## config.mk

```make
export PLATFORM = asap7
export DESIGN_NAME = regfile_param
export DESIGN_NICKNAME = d
export VERILOG_FILES = /design/src/rtl/regfile_param_pkg.sv /design/src/rtl/regfile_clear_fsm.sv /design/src/rtl/regfile_param.sv
export SDC_FILE = /design/constraint.sdc
export NUM_CORES = 1
export LEC_CHECK = 0
export ABC_AREA = 1
export BUFFER_PORTS_ARGS = -buffer_cell BUFx2_ASAP7_75t_R
export CORE_MARGIN = 2
export CORE_UTILIZATION = 50
export CORNER = TC
export CTS_CLUSTER_DIAMETER = 5
export CTS_CLUSTER_SIZE = 25
export DETAILED_ROUTE_END_ITERATION = 6
export GPL_TIMING_DRIVEN = 0
export PLACE_DENSITY = 0.69
export SLEW_MARGIN = 20
export SYNTH_ARGS = -nofsm -noshare
export SYNTH_HDL_FRONTEND = slang
export SYNTH_SLANG_ARGS = --single-unit
```

## constraint.sdc

```tcl
# times in ps, capacitances in fF
create_clock -name clk -period 333 [get_ports clk]
set_clock_uncertainty 10 [all_clocks]
set_input_delay 49.95 -clock clk [delete_from_list [all_inputs] [get_ports clk]]
set_output_delay 49.95 -clock clk [all_outputs]
set_load 10 [all_outputs]
```

## src/rtl/regfile_param_pkg.sv

```systemverilog
// rtl/regfile_param_pkg.sv - shared types and helpers for the parametrised register file
package regfile_param_pkg;

  typedef enum logic [0:0] {
    CLEAR = 1'b0,
    IDLE  = 1'b1
  } clr_state_t;

  // Address width for a given depth, never below one bit.
  function automatic int addr_width(input int depth);
    int w;
    w = 1;
    while ((1 << w) < depth) w++;
    return w;
  endfunction

endpackage

```

## src/rtl/regfile_clear_fsm.sv

```systemverilog
// rtl/regfile_clear_fsm.sv - sequential clear engine that zeroes one entry per cycle
module regfile_clear_fsm
  import regfile_param_pkg::*;
#(
  parameter int DEPTH  = 8,
  parameter int ADDR_W = addr_width(DEPTH)
) (
  input  logic              clk,
  input  logic              rst,
  input  logic              clear,
  output logic              busy,
  output logic              clr_we,
  output logic [ADDR_W-1:0] clr_addr
);

  localparam logic [ADDR_W-1:0] LAST = ADDR_W'(DEPTH - 1);

  clr_state_t        state;
  logic [ADDR_W-1:0] clr_cnt;

  always_ff @(posedge clk or posedge rst) begin
    if (rst) begin
      state   <= CLEAR;
      clr_cnt <= '0;
    end else begin
      case (state)
        CLEAR: begin
          // A fresh request restarts the sweep from entry 0.
          if (clear) begin
            clr_cnt <= '0;
          end else if (clr_cnt == LAST) begin
            state   <= IDLE;
            clr_cnt <= '0;
          end else begin
            clr_cnt <= clr_cnt + ADDR_W'(1);
          end
        end
        default: begin
          if (clear) begin
            state   <= CLEAR;
            clr_cnt <= '0;
          end
        end
      endcase
    end
  end

  assign busy     = (state == CLEAR);
  assign clr_we   = (state == CLEAR);
  assign clr_addr = clr_cnt;

endmodule

```

## src/rtl/regfile_param.sv

```systemverilog
// rtl/regfile_param.sv - parametrised 1W/2R register file with bypass, zero register and clear engine
module regfile_param
  import regfile_param_pkg::*;
#(
  parameter int WIDTH    = 16,
  parameter int DEPTH    = 8,
  parameter int ADDR_W   = addr_width(DEPTH),
  parameter int ZERO_REG = 0
) (
  input  logic              clk,
  input  logic              rst,
  input  logic              write,
  input  logic [ADDR_W-1:0] wrAddr,
  input  logic [WIDTH-1:0]  wrData,
  input  logic              clear,
  input  logic [ADDR_W-1:0] rdAddrA,
  input  logic [ADDR_W-1:0] rdAddrB,
  output logic [WIDTH-1:0]  rdDataA,
  output logic [WIDTH-1:0]  rdDataB,
  output logic              busy,
  output logic              wrAck
);

  logic [WIDTH-1:0]  mem [DEPTH];
  logic              clr_busy;
  logic              clr_we;
  logic [ADDR_W-1:0] clr_addr;
  logic              wr_en;
  logic              wr_accept;
  logic              zero_wr;

  regfile_clear_fsm #(
    .DEPTH  (DEPTH),
    .ADDR_W (ADDR_W)
  ) u_clear_fsm (
    .clk      (clk),
    .rst      (rst),
    .clear    (clear),
    .busy     (clr_busy),
    .clr_we   (clr_we),
    .clr_addr (clr_addr)
  );

  assign busy      = clr_busy;
  assign zero_wr   = (ZERO_REG != 0) && (wrAddr == '0);
  // The write on a clear edge still lands; the sweep overwrites it later.
  assign wr_en     = write && !clr_busy && !zero_wr;
  assign wr_accept = write && !clr_busy && !clear;

  always_ff @(posedge clk) begin
    if (clr_we) begin
      mem[clr_addr] <= '0;
    end else if (wr_en) begin
      mem[wrAddr] <= wrData;
    end
  end

  always_ff @(posedge clk or posedge rst) begin
    if (rst) begin
      wrAck <= 1'b0;
    end else begin
      wrAck <= wr_accept;
    end
  end

  always_comb begin
    rdDataA = mem[rdAddrA];
    if (clr_busy || ((ZERO_REG != 0) && (rdAddrA == '0))) begin
      rdDataA = '0;
    end else if (write && !clear && (wrAddr == rdAddrA)) begin
      rdDataA = wrData;
    end
  end

  always_comb begin
    rdDataB = mem[rdAddrB];
    if (clr_busy || ((ZERO_REG != 0) && (rdAddrB == '0))) begin
      rdDataB = '0;
    end else if (write && !clear && (wrAddr == rdAddrB)) begin
      rdDataB = wrData;
    end
  end

endmodule

```

## After elaboration in Yosys (flattened, before gate mapping)

Memory sizes are Yosys's and may differ from the RTL's.
Cells that the tools add are included.

- Add/sub/neg operators: 1
- Equal/unequal tests: 4
- Mux-type cells: 19
- Bitwise operators: 1
- Reductions and logical operators: 7

Operators with widths:

| operator | count |
|---|---|
| $mux 16 | 5 |
| $reduce_or 16->1 | 1 |
| $mux 3 | 5 |
| $mux 1 | 9 |
| $eq 3x3->1 | 2 |
| $logic_and 1x1->1 | 5 |
| $add 3x1->3 const B | 1 |
| $eq 3x3->1 const B | 1 |
| $ne 2x2->1 const B | 1 |
| $logic_not 1->1 | 1 |
| $not 1->1 | 1 |

- Register bits: 5
- Bits in writable memories: 128
- Memories: 1

Memories:

| name | depth | width | rd ports | clocked after Yosys merged registers in | wr ports | line | source |
|---|---|---|---|---|---|---|---|
| mem | 8 | 16 | 2 | 0 | 1 | regfile_param.sv:24 | `logic [WIDTH-1:0] mem [DEPTH];` |

## Logic depth before layout (Yosys ltp)

Gate-level depths: netlist of run 1.

- Depth after elaboration: 6
- Depth in mapped cells: 9
- Gate-level depth less buffers: 7

## Cells and area by module

From an unflattened synthesis of run 1, not the netlist that was laid out.

- Cell total of the unflattened synthesis: 1346
- Area total of the unflattened synthesis: 164.710 um^2

Modules (own cells, without submodules):

| module | times used | cells an instance | area each (um^2) | seq. area each (um^2) |
|---|---|---|---|---|
| regfile_param | 1 | 1322 | 161.474 | 37.704 |
| regfile_clear_fsm | 1 | 24 | 3.237 | 1.516 |

## Worst setup path after synthesis of run 1

No wires, ideal clock.

- Kind: reg2out
- Start point: register u_clear_fsm.state
- End point: output port rdDataB[10]
- Arrival time: 311.2 ps
- Setup slack: -38.2 ps
- Stages on the path, launching flop included: 7
- Cell sequence: DFFASRHQNx1 BUFx6f INVx5 BUFx2 BUFx2 OAI21x1 NOR2x1

- Cells in the longest elaborated chain, start to end: 1

Ends and longest elaborated chain:

| element | line | source |
|---|---|---|
| start, declared | regfile_clear_fsm.sv:18 | `clr_state_t state;` |
| start signal, assigned | regfile_clear_fsm.sv:23 | `state <= CLEAR;` |
| start signal, assigned | regfile_clear_fsm.sv:32 | `state <= IDLE;` |
| start signal, assigned | regfile_clear_fsm.sv:40 | `state <= CLEAR;` |
| $mux 16 | regfile_param.sv:77 | `if (clr_busy \|\| ((ZERO_REG != 0) && (rdAddrB == '0))) begin` |
| end, declared | regfile_param.sv:19 | `output logic [WIDTH-1:0] rdDataB,` |

No other way between the ends.

## Worst setup path in the final report of run 1

- Start point: register u_clear_fsm.state
- End point: output port rdDataB[14]

The elaborated chain is that of the path after synthesis.

==> impl_results.md, run 1 <==
* Status: finished, violations left
* Violations in the final reports: negative setup slack
* Combinational Power Share at 0.211
* WL M4 at 465 um
* Final instance area at 184.4 sq um
* First-pass DRT Iterations at 4
* Worst Path Arrival at 292 ps
* Starting Density at 0.5106
* Post-DP Area at 169.7 sq um
* Vias at 12,273
* Clk slew on worst S/H paths at 16 ps
* Area growth, synth to finish at 15.84%
* Tmin final at 351.9 ps
* Clk root buf: BUFx4
* Part of the power in registers at 0.364
* Leak at 168.5 nW
* Seq/Total Area, Yosys at 0.2464
* GRT Total Usage at 0.1114
* Final setup viols at 32
* Residual DRC count at 0
* Final #Nets at 1,513
* # Max-Cap Violations at 0
* Via-to-Cell Ratio at 7.548
* CP startpoint kind: flop
* HP Start: clear
* P_sw at 0.3973 mW
* CTS tree: built
* Hold Violations, Final at 0
* Number of fillers in the final layout at 1,703
* DP HPWL at 3.365 mm
* Hold Path Class: in2reg
* Pre-CTS WS at -56.25 ps
* Sw Ratio at 0.3056
* Max-slew violations at 0
* Gate Count Post-Synth at 1,361
* Deepest clock path buffer count at 2
* Share of cells above drive strength 1 at 0.2106
* ANT cells at 0
* Maximum clock frequency at 2842 MHz
* DRT iter0 DRCs at 188
* Slew @ Worst Pin at 81.99 ps
* Ys Warns at 1
* Mapped Area at 159.2 sq um
* Width of the die at 21.84 um
* WL M2 at 1.650 mm
* Setup WS post-layout at -18.92 ps
* Power Dens Cells at 7050 mW/mm^2
* Worst skew pair latency at 87 ps
* H-tree depth at 4
* #FFs+latches synth at 133
* Pwr Total at 1.300 mW
* Relative slew slack at 0.7438
* Crit. Startpoint: u_clear_fsm.state
* CP endpoint kind: output port
* Vias in the first global route at 10,790
* Row count at 65
* Max FO, Critical Path at 8
* M3 WL post-DR at 2.208 mm
* Inserted Clock Buffers at 17
* Worst reg2reg startpoint: u_clear_fsm.state
* CTS sink cnt at 133
* WS Path Type: reg2out
* Total grt overflow at 0
* DRT antenna net count at 0
* Routed WL per cell at 2.741 um
* Core Area at 311.8 sq um
* Post-route setup TNS at -481.5 ps
* Smallest hold slack at 6.949 ps
* First-pass GRT wire length at 6.492 mm
* Internal power at 0.9026 mW
* Mean area per synthesized cell at 0.1170 sq um
* Period utilization at 1.057
* Yosys cell types at 27
* Largest net degree at the start of global routing at 17
* Clk pwr share at 0.424
* PortBufs at 57
* RSZ-0062 raised after global routing: true
* Placer Congestion at 0.6131
* Final wirelength at 4.457 mm
* Worst vdd ir at 3.076 mV
* Io pins at 63
* Die ar. at 477.1 sq um
* Worst endpoint required time at 273 ps
* Highest layer used for signal routing: M5
* Die H at 21.84 um
metrics by stage:
stage / util / std cells
floorplan: - / 1365
global placement: 0.5444 / 1552
detailed placement: 0.5444 / 1552
CTS: 0.5850 / 1611
global route: 0.5915 / 1626
finish: 0.5915 / 1626
layout by cell type, fill, tap and decap left out, types with 17 or more instances in the layout:
cell      count
OAI21x1     426
NOR2x1      269
INVx1       153
DFFHQNx1    128
NAND2x1      76
BUFx2        74
NAND3x1      66
BUFx3        57
BUFx6f       53
NOR2x2       36
BUFx4f       32
NOR3x1       32
BUFx10       21
AND3x1       17
logic make-up after synthesis:
family / count (synthesis) / share of synthesized area
and+or+nand+nor: 509 / 0.3286
AOI/OAI and AO/OA: 430 / 0.3148
buffers and inverters: 284 / 0.1060
DFF: 133 / 0.2464
xor gates and xnor gates: 4 / 0.004030
other: 1 / 0.0002748
power groups by stage:
stage | combinational [mW] | clock [mW] | sequential [mW]
2_1_floorplan | 0.206 | 0 | 0.489
3_3_place_gp | 0.251 | 0 | 0.489
3_5_place_dp | 0.252 | 0 | 0.489
4_1_cts | 0.264 | 0.552 | 0.474
5_1_grt | 0.283 | 0.568 | 0.473
6_report | 0.275 | 0.552 | 0.474
metal layers:
| layer | global-route usage | up-vias |
|---|---|---|
| M1 | - | 4597 |
| M2 | 0.2509 | 6802 |
| M3 | 0.2298 | 758 |
| M4 | 0.03499 | 116 |
| M5 | 0.02248 | 0 |
| M6 | 0 | 0 |
| M7 | 0 | - |
registers in the layout (all words and copies together) (netlist names):
name / cells
mem: 128
u_clear_fsm.clr_addr: 3
u_clear_fsm.state: 1
wrAck: 1
worst paths after layout:
kind	endpoint	cells after the start	slack, ps
max	rdDataB[14]	7	-19
min	u_clear_fsm.state	4	7
max reg2reg	mem[1][9]	11	4
min reg2reg	mem[3][9]	3	62
max in group asynchronous	u_clear_fsm.clr_addr[0]	6	268
min in group asynchronous	wrAck	6	22
critical path, stage by stage, from the launching register on:
cell	delay (ps)
DFFASRHQNx1	65
BUFx6f	27
INVx8	8
BUFx12f	20
BUFx12f	20
OAI21x1	17
NOR2x2	15
BUFx6f	24
repair_timing:
action | in CTS | in global routing
cloned | 3 | 0
hold buffers | 5 | 1
setup buffers | 20 | 14
endpoints found under the hold margin | 10 | 1
pin swaps | 20 | 7
endpoints found under the setup margin | 74 | 135
resized for setup | 159 | 17
area by class of cell:
type | instances | area [sq um] | area share
timing repair buffer | 100 | 10.80 | 0.05858
inverter | 168 | 7.655 | 0.04151
tie | 5 | 0.2187 | 0.001186
clock inverter | 3 | 0.2187 | 0.001186
multi-input combinational | 943 | 105.2 | 0.5702
tap | 130 | 3.791 | 0.02056
buffer | 116 | 11.71 | 0.06348
sequential | 133 | 39.22 | 0.2127
clock buffer | 28 | 5.642 | 0.03060
Yosys cell counts:
master,instances,area share
OR3x1,1,0.00055
AO32x1,1,0.00073
BUFx2,82,0.038
OA21x2,1,0.00064
NAND2x2,5,0.0046
AO21x1,1,0.00055
NOR3x1,32,0.032
BUFx6f,6,0.0055
BUFx5,1,0.00073
NOR2x2,6,0.0055
NAND2x1,82,0.045
XNOR2x2,4,0.0040
INVx5,1,0.00064
AOI21x1,1,0.00073
BUFx3,23,0.013
DFFHQNx1,128,0.23
DFFASRHQNx1,5,0.012
BUFx4,1,0.00064
TIEHIx1,1,0.00027
NAND3x1,66,0.066
INVx1,165,0.045
AND2x2,1,0.00055
OAI21x1,426,0.31
AND3x1,17,0.0093
BUFx4f,3,0.0022
NOR2x1,299,0.16
INVx2,2,0.00073
Note: power is estimated with default switching activity, not from simulation.
==> run 2, diff against run 1 <==
--- a/config.mk
+++ b/config.mk
@@ -13,7 +13,6 @@
 export CTS_CLUSTER_DIAMETER = 5
 export CTS_CLUSTER_SIZE = 25
 export DETAILED_ROUTE_END_ITERATION = 6
-export GPL_TIMING_DRIVEN = 0
 export PLACE_DENSITY = 0.69
 export SLEW_MARGIN = 20
 export SYNTH_ARGS = -nofsm -noshare
==> run 2 against run 1 <==
The flow still finishes with violations (negative setup slack). Flip-flop and latch count unchanged. Largest cell class unchanged. Clock power up 2%. Count of clock-buffer cells in the layout down 5. Highest routed layer unchanged. Critical path type unchanged. Total power up 1.6%. Combinational power up 4%. Register-to-register slack worse by 8 ps.
==> impl_results.md, run 2 (synthesized netlist as in run 1, its figures left out) <==
* Period utilization at 1.029
* Maximum clock frequency at 2919 MHz
* Die H at 21.84 um
* H-tree depth at 4
* CP endpoint kind: output port
* Final #Nets at 1,494
* Number of fillers in the final layout at 1,609
* Relative slew slack at 0.6491
* Worst vdd ir at 4.000 mV
* Worst skew pair latency at 86 ps
* Final wirelength at 4.119 mm
* Row count at 65
* Residual DRC count at 0
* CP max stage cell: DFFASRHQNx1
* Crit-path cells: INVx6 > BUFx6f > OAI21x1 > NOR2x2 > BUFx6f
* Reg with most FFs: mem
* ANT cells at 0
* WL M2 at 1.502 mm
* RSZ-0062 raised after global routing: true
* Worst Path Arrival at 283 ps
* Hold Violations, Final at 0
* First-pass GRT wire length at 6.136 mm
* Vias in the first global route at 10,781
* Violations in the final reports: negative setup slack
* Routed WL per cell at 2.565 um
* Area growth, synth to finish at 16.49%
* # Max-Cap Violations at 0
* WS Path Type: reg2out
* Vias at 12,069
* Total grt overflow at 0
* Placer Congestion at 0.5889
* Die ar. at 477.1 sq um
* Most common cell after layout, fill and taps aside: OAI21x1
* Commonest non-fill, non-tap cells in the layout: OAI21x1, NOR2x1, INVx1, DFFHQNx1, NAND2x1
* Via-to-Cell Ratio at 7.515
* DRT antenna net count at 0
* M3 WL post-DR at 2.106 mm
* CTS tree: built
* Core Area at 311.8 sq um
* Starting Density at 0.5106
* Slew @ Worst Pin at 112.3 ps
* Worst endpoint required time at 273 ps
* Deepest clock path buffer count at 2
* Inserted Clock Buffers at 17
* CP most frequent cell: BUFx6f
* Max reg flops at 128
* Width of the die at 21.84 um
* Tmin final at 342.6 ps
* Final setup viols at 67
* Pwr Total at 1.320 mW
* Final instance area at 185.4 sq um
* Setup WS post-layout at -9.604 ps
* Leak at 171.8 nW
* PortBufs at 62
* DRT iter0 DRCs at 144
* Power Dens Cells at 7119 mW/mm^2
* Max FO, Critical Path at 7
* Post-DP Area at 172.0 sq um
* Hold Path Class: in2reg
* First-pass DRT Iterations at 4
* Max-slew violations at 0
* Placed Instances at 1,538
* Share of cells above drive strength 1 at 0.1917
* CP startpoint kind: flop
* Clk slew on worst S/H paths at 16 ps
* Non-Filler Instances at 1,606
* Status: finished, violations left
* GRT Total Usage at 0.1029
* DP HPWL at 2.817 mm
* WL M4 at 409 um
* Largest net degree at the start of global routing at 49
* CTS sink cnt at 133
* Slowest cell delay on critical path at 77 ps
* Io pins at 63
* Smallest hold slack at 10.62 ps
* Clk root buf: BUFx4
[run 2: cell count changes in the layout (fill, tap and decap cells not counted), sizes merged]
| cell | previous run | this run |
|---|---|---|
| BUF | 244 | 220 |
| INV | 171 | 175 |
[run 2: path summary, 6_finish.rpt]
kind                                   startpoint                       to  slack [ps]  cells after the start
worst max register to register  u_clear_fsm.state                mem[7][9]          -4                      9
worst min register to register          mem[1][1]                mem[1][1]          63                      3
min in group asynchronous                     rst                    wrAck          22                      6
worst min-delay path                    wrData[5]                mem[3][5]          11                      4
max in group asynchronous                     rst  u_clear_fsm.clr_addr[0]         268                      6
worst max-delay path            u_clear_fsm.state               rdDataB[6]         -10                      5
[run 2: final cells by class]
cell class / instances / area, sq um / share of cell area
repair buffers: 197 / 23.87 / 0.1287
flip-flops and latches: 133 / 39.22 / 0.2115
well taps: 130 / 3.791 / 0.02044
inverters: 168 / 7.567 / 0.04081
clock buffers: 23 / 5.293 / 0.02854
clock inverters: 7 / 0.6124 / 0.003302
tie cells: 5 / 0.2187 / 0.001179
multi-input cells: 943 / 104.9 / 0.5655
[run 2: where the power goes]
part	switching [mW]	leakage [nW]	internal, mW
registers	0.00258	28.7	0.471
clock network	0.213	8.82	0.347
logic	0.196	134	0.0903
[run 2: critical path, delay by kind of cell, from the launching register on]
family                 cells  cell delay (ps)
flip-flops                 1               77
AO/OA/AOI/OAI              1               17
buffers and inverters      3               79
AND/OR/NAND/NOR            1               13
[run 2: repair_timing]
item                                    CTS  global route
gates cloned                              3             5
pin swaps                                15             6
endpoints found under the setup margin   32           154
hold buffers                              6             0
setup buffers                             4            20
hold endpoints to repair                  8             0
gates resized for setup                 103            28
[run 2: per-layer routing]
layer | track usage | part of all wire
M2 | 0.2363 | 0.36
M3 | 0.2151 | 0.51
M4 | 0.02185 | 0.099
M5 | 0.02248 | 0.025
M6 | 0 | 0
M7 | 0 | 0
[run 2: per-stage QoR]
| stage | TNS (ps) | setup WS [ps] | util |
|---|---|---|---|
| 4_1_cts | -396.1 | -11.53 | 0.5831 |
| 6_report | -249.0 | -9.604 | 0.5948 |
| 2_1_floorplan | -1467 | -15.53 | - |
| 3_3_place_gp | 0 | 2.961 | 0.5517 |
| 3_5_place_dp | 0 | 1.622 | 0.5517 |
| 5_1_grt | -1302 | -23.74 | 0.5948 |
==> run 3, diff against run 2 <==
--- a/config.mk
+++ b/config.mk
@@ -7,6 +7,7 @@
 export LEC_CHECK = 0
 export ABC_AREA = 1
 export BUFFER_PORTS_ARGS = -buffer_cell BUFx2_ASAP7_75t_R
+export CORE_ASPECT_RATIO = 1.1
 export CORE_MARGIN = 2
 export CORE_UTILIZATION = 50
 export CORNER = TC
==> run 3 against run 2 <==
The run still ends with negative setup slack unresolved. Die area hardly changed. Hold slack got worse by 1.0 ps. First-iteration DRC count fell by 3.5%. Count of clock-buffer cells in the layout shrank 1. Sequential power barely moved. Maximum frequency down 1.4%. Final cell count down 0.50%.
==> impl_results.md, run 3 (synthesized netlist as in run 1, its figures left out) <==
* Status: finished, violations left
* Violations in the final reports: negative setup slack
* Placed Instances at 1,543
* Max FO, Critical Path at 7
* Worst Path Arrival at 287 ps
* PortBufs at 62
* Final #Nets at 1,478
* Vias at 11,931
* Worst vdd ir at 3.740 mV
* Slowest cell delay on critical path at 78 ps
* R2R Setup Slk at 7 ps
* Crit-path cells: INVx6 > BUFx16f > OAI21x1 > NOR2x2 > BUFx6f
* Max reg flops at 128
* Post-route setup TNS at -300.0 ps
* Io pins at 63
* Vias in the first global route at 10,844
* Starting Density at 0.5114
* Residual DRC count at 0
* Die ar. at 477.3 sq um
* WS Path Type: reg2out
* Post-DP Area at 172.4 sq um
* WP depth at 5
* Hold Path Class: in2reg
* # Max-Cap Violations at 0
* Sw Ratio at 0.3211
* Smallest hold slack at 9.606 ps
* Core Area at 311.3 sq um
* Leak at 168.9 nW
* H-tree depth at 4
* Internal power at 0.8856 mW
* Maximum clock frequency at 2878 MHz
* ANT cells at 0
* Worst reg2reg startpoint: u_clear_fsm.state
* Routed WL per cell at 2.563 um
* Part of the power in registers at 0.363
* First-pass GRT wire length at 6.178 mm
* Worst Hold End: mem[7][5]
* Slew @ Worst Pin at 151.4 ps
* Clk root buf: BUFx4
* Tmin final at 347.4 ps
* CP max stage cell: DFFASRHQNx1
* Clk slew on worst S/H paths at 17 ps
* P_sw at 0.4189 mW
* CTS tree: built
* CTS sink cnt at 133
* DRT iter0 DRCs at 139
* DRT antenna net count at 0
* DP HPWL at 2.802 mm
* R2r worst-path depth at 8
* Total grt overflow at 0
* Die H at 22.71 um
* Final wirelength at 4.095 mm
* Worst endpoint required time at 273 ps
* Power Dens Cells at 7097 mW/mm^2
* Combinational Power Share at 0.211
* Placer Congestion at 0.5765
* CP startpoint kind: flop
* Width of the die at 21.01 um
* Buf/Inv on CP at 3
* Clk pwr share at 0.427
* HP Start: wrData[5]
* Period utilization at 1.043
* Deepest clock path buffer count at 2
* Non-Filler Instances at 1,598
* CP endpoint kind: output port
* Worst skew pair latency at 87 ps
* R2R Path End: mem[7][11]
* Most common cell after layout, fill and taps aside: OAI21x1
* Max-slew violations at 0
* Inserted Clock Buffers at 17
* Final instance area at 183.8 sq um
* Setup WS post-layout at -14.44 ps
* Relative slew slack at 0.5268
* Row count at 68
* GRT Total Usage at 0.1050
* First-pass DRT Iterations at 4
* Largest net degree at the start of global routing at 65
* CP top delay family: buffers and inverters
* Via-to-Cell Ratio at 7.466
* Area growth, synth to finish at 15.47%
* Final setup viols at 32
* Commonest non-fill, non-tap cells in the layout: OAI21x1, NOR2x1, INVx1, DFFHQNx1, NAND2x1
* Reg with most FFs: mem
* Hold Crit Depth at 4
* RSZ-0062 raised after global routing: true
* Share of cells above drive strength 1 at 0.1826
* Hold Violations, Final at 0
[run 3: cell count changes in the layout (fill, tap and decap cells not counted), moves of 2 or more]
cell / delta
BUFx10: -6
BUFx12f: -4
BUFx3: -6
BUFx4f: -7
BUFx6f: +5
INVx5: +2
NAND2x1: +2
NAND2x2: -2
[run 3: how the worst max path moves through the flow]
stage                           start     endpoint  slack [ps]
floorplan           u_clear_fsm.state    mem[4][4]         -16
global route        u_clear_fsm.state  rdDataA[13]         -23
finish              u_clear_fsm.state  rdDataA[13]         -14
global placement           rdAddrB[1]  rdDataB[14]           4
detailed placement         rdAddrB[1]  rdDataB[14]           4
CTS                 u_clear_fsm.state   rdDataB[9]         -13
[run 3: worst reg2reg max path: cells and delay by family (launching register included)]
kind | cells | stage delay (ps)
AND/OR/NAND/NOR | 4 | 109
flip-flops | 1 | 76
buffers and inverters | 3 | 97
AO/OA/AOI/OAI | 1 | 27
[run 3: through the flow]
step / util / power, mW / setup WS, ps
after floorplan: - / 0.6946 / -15.53
after global placement: 0.5536 / 0.7539 / 4.223
after detailed placement: 0.5536 / 0.7543 / 4.030
after CTS: 0.5867 / 1.298 / -13.41
after global routing: 0.5905 / 1.329 / -22.93
final: 0.5905 / 1.305 / -14.44
[run 3: repair_timing]
action	in CTS	in global routing
setup endpoints to repair	32	90
cloned	5	0
setup buffers	2	10
resized for setup	106	2
hold endpoints to repair	8	0
hold buffers	6	0
pin swaps	18	10
[run 3: layer usage]
layer	wire, um	track usage	up-vias
M7	0	0	-
M6	0	0	0
M5	107	0.02163	0
M4	415	0.02285	81
M3	2180	0.2332	738
M2	1392	0.2260	6584
M1	-	-	4528
[run 3: area by class of cell]
class | count | area, sq um
clock inverters | 10 | 1.137
well taps | 136 | 3.966
multi-input cells | 943 | 104.8
clock buffers | 22 | 5.001
repair buffers | 181 | 21.96
inverters | 168 | 7.567
fillers | 1629 | 127.5
flip-flops and latches | 133 | 39.22
tie cells | 5 | 0.2187
[run 3: power groups by stage]
stage	Sequential [mW]	Clock (mW)	Combinational [mW]
after floorplan	0.489	0	0.206
after global placement	0.489	0	0.265
after detailed placement	0.489	0	0.266
after CTS	0.474	0.557	0.268
after global routing	0.473	0.573	0.283
final	0.473	0.557	0.275
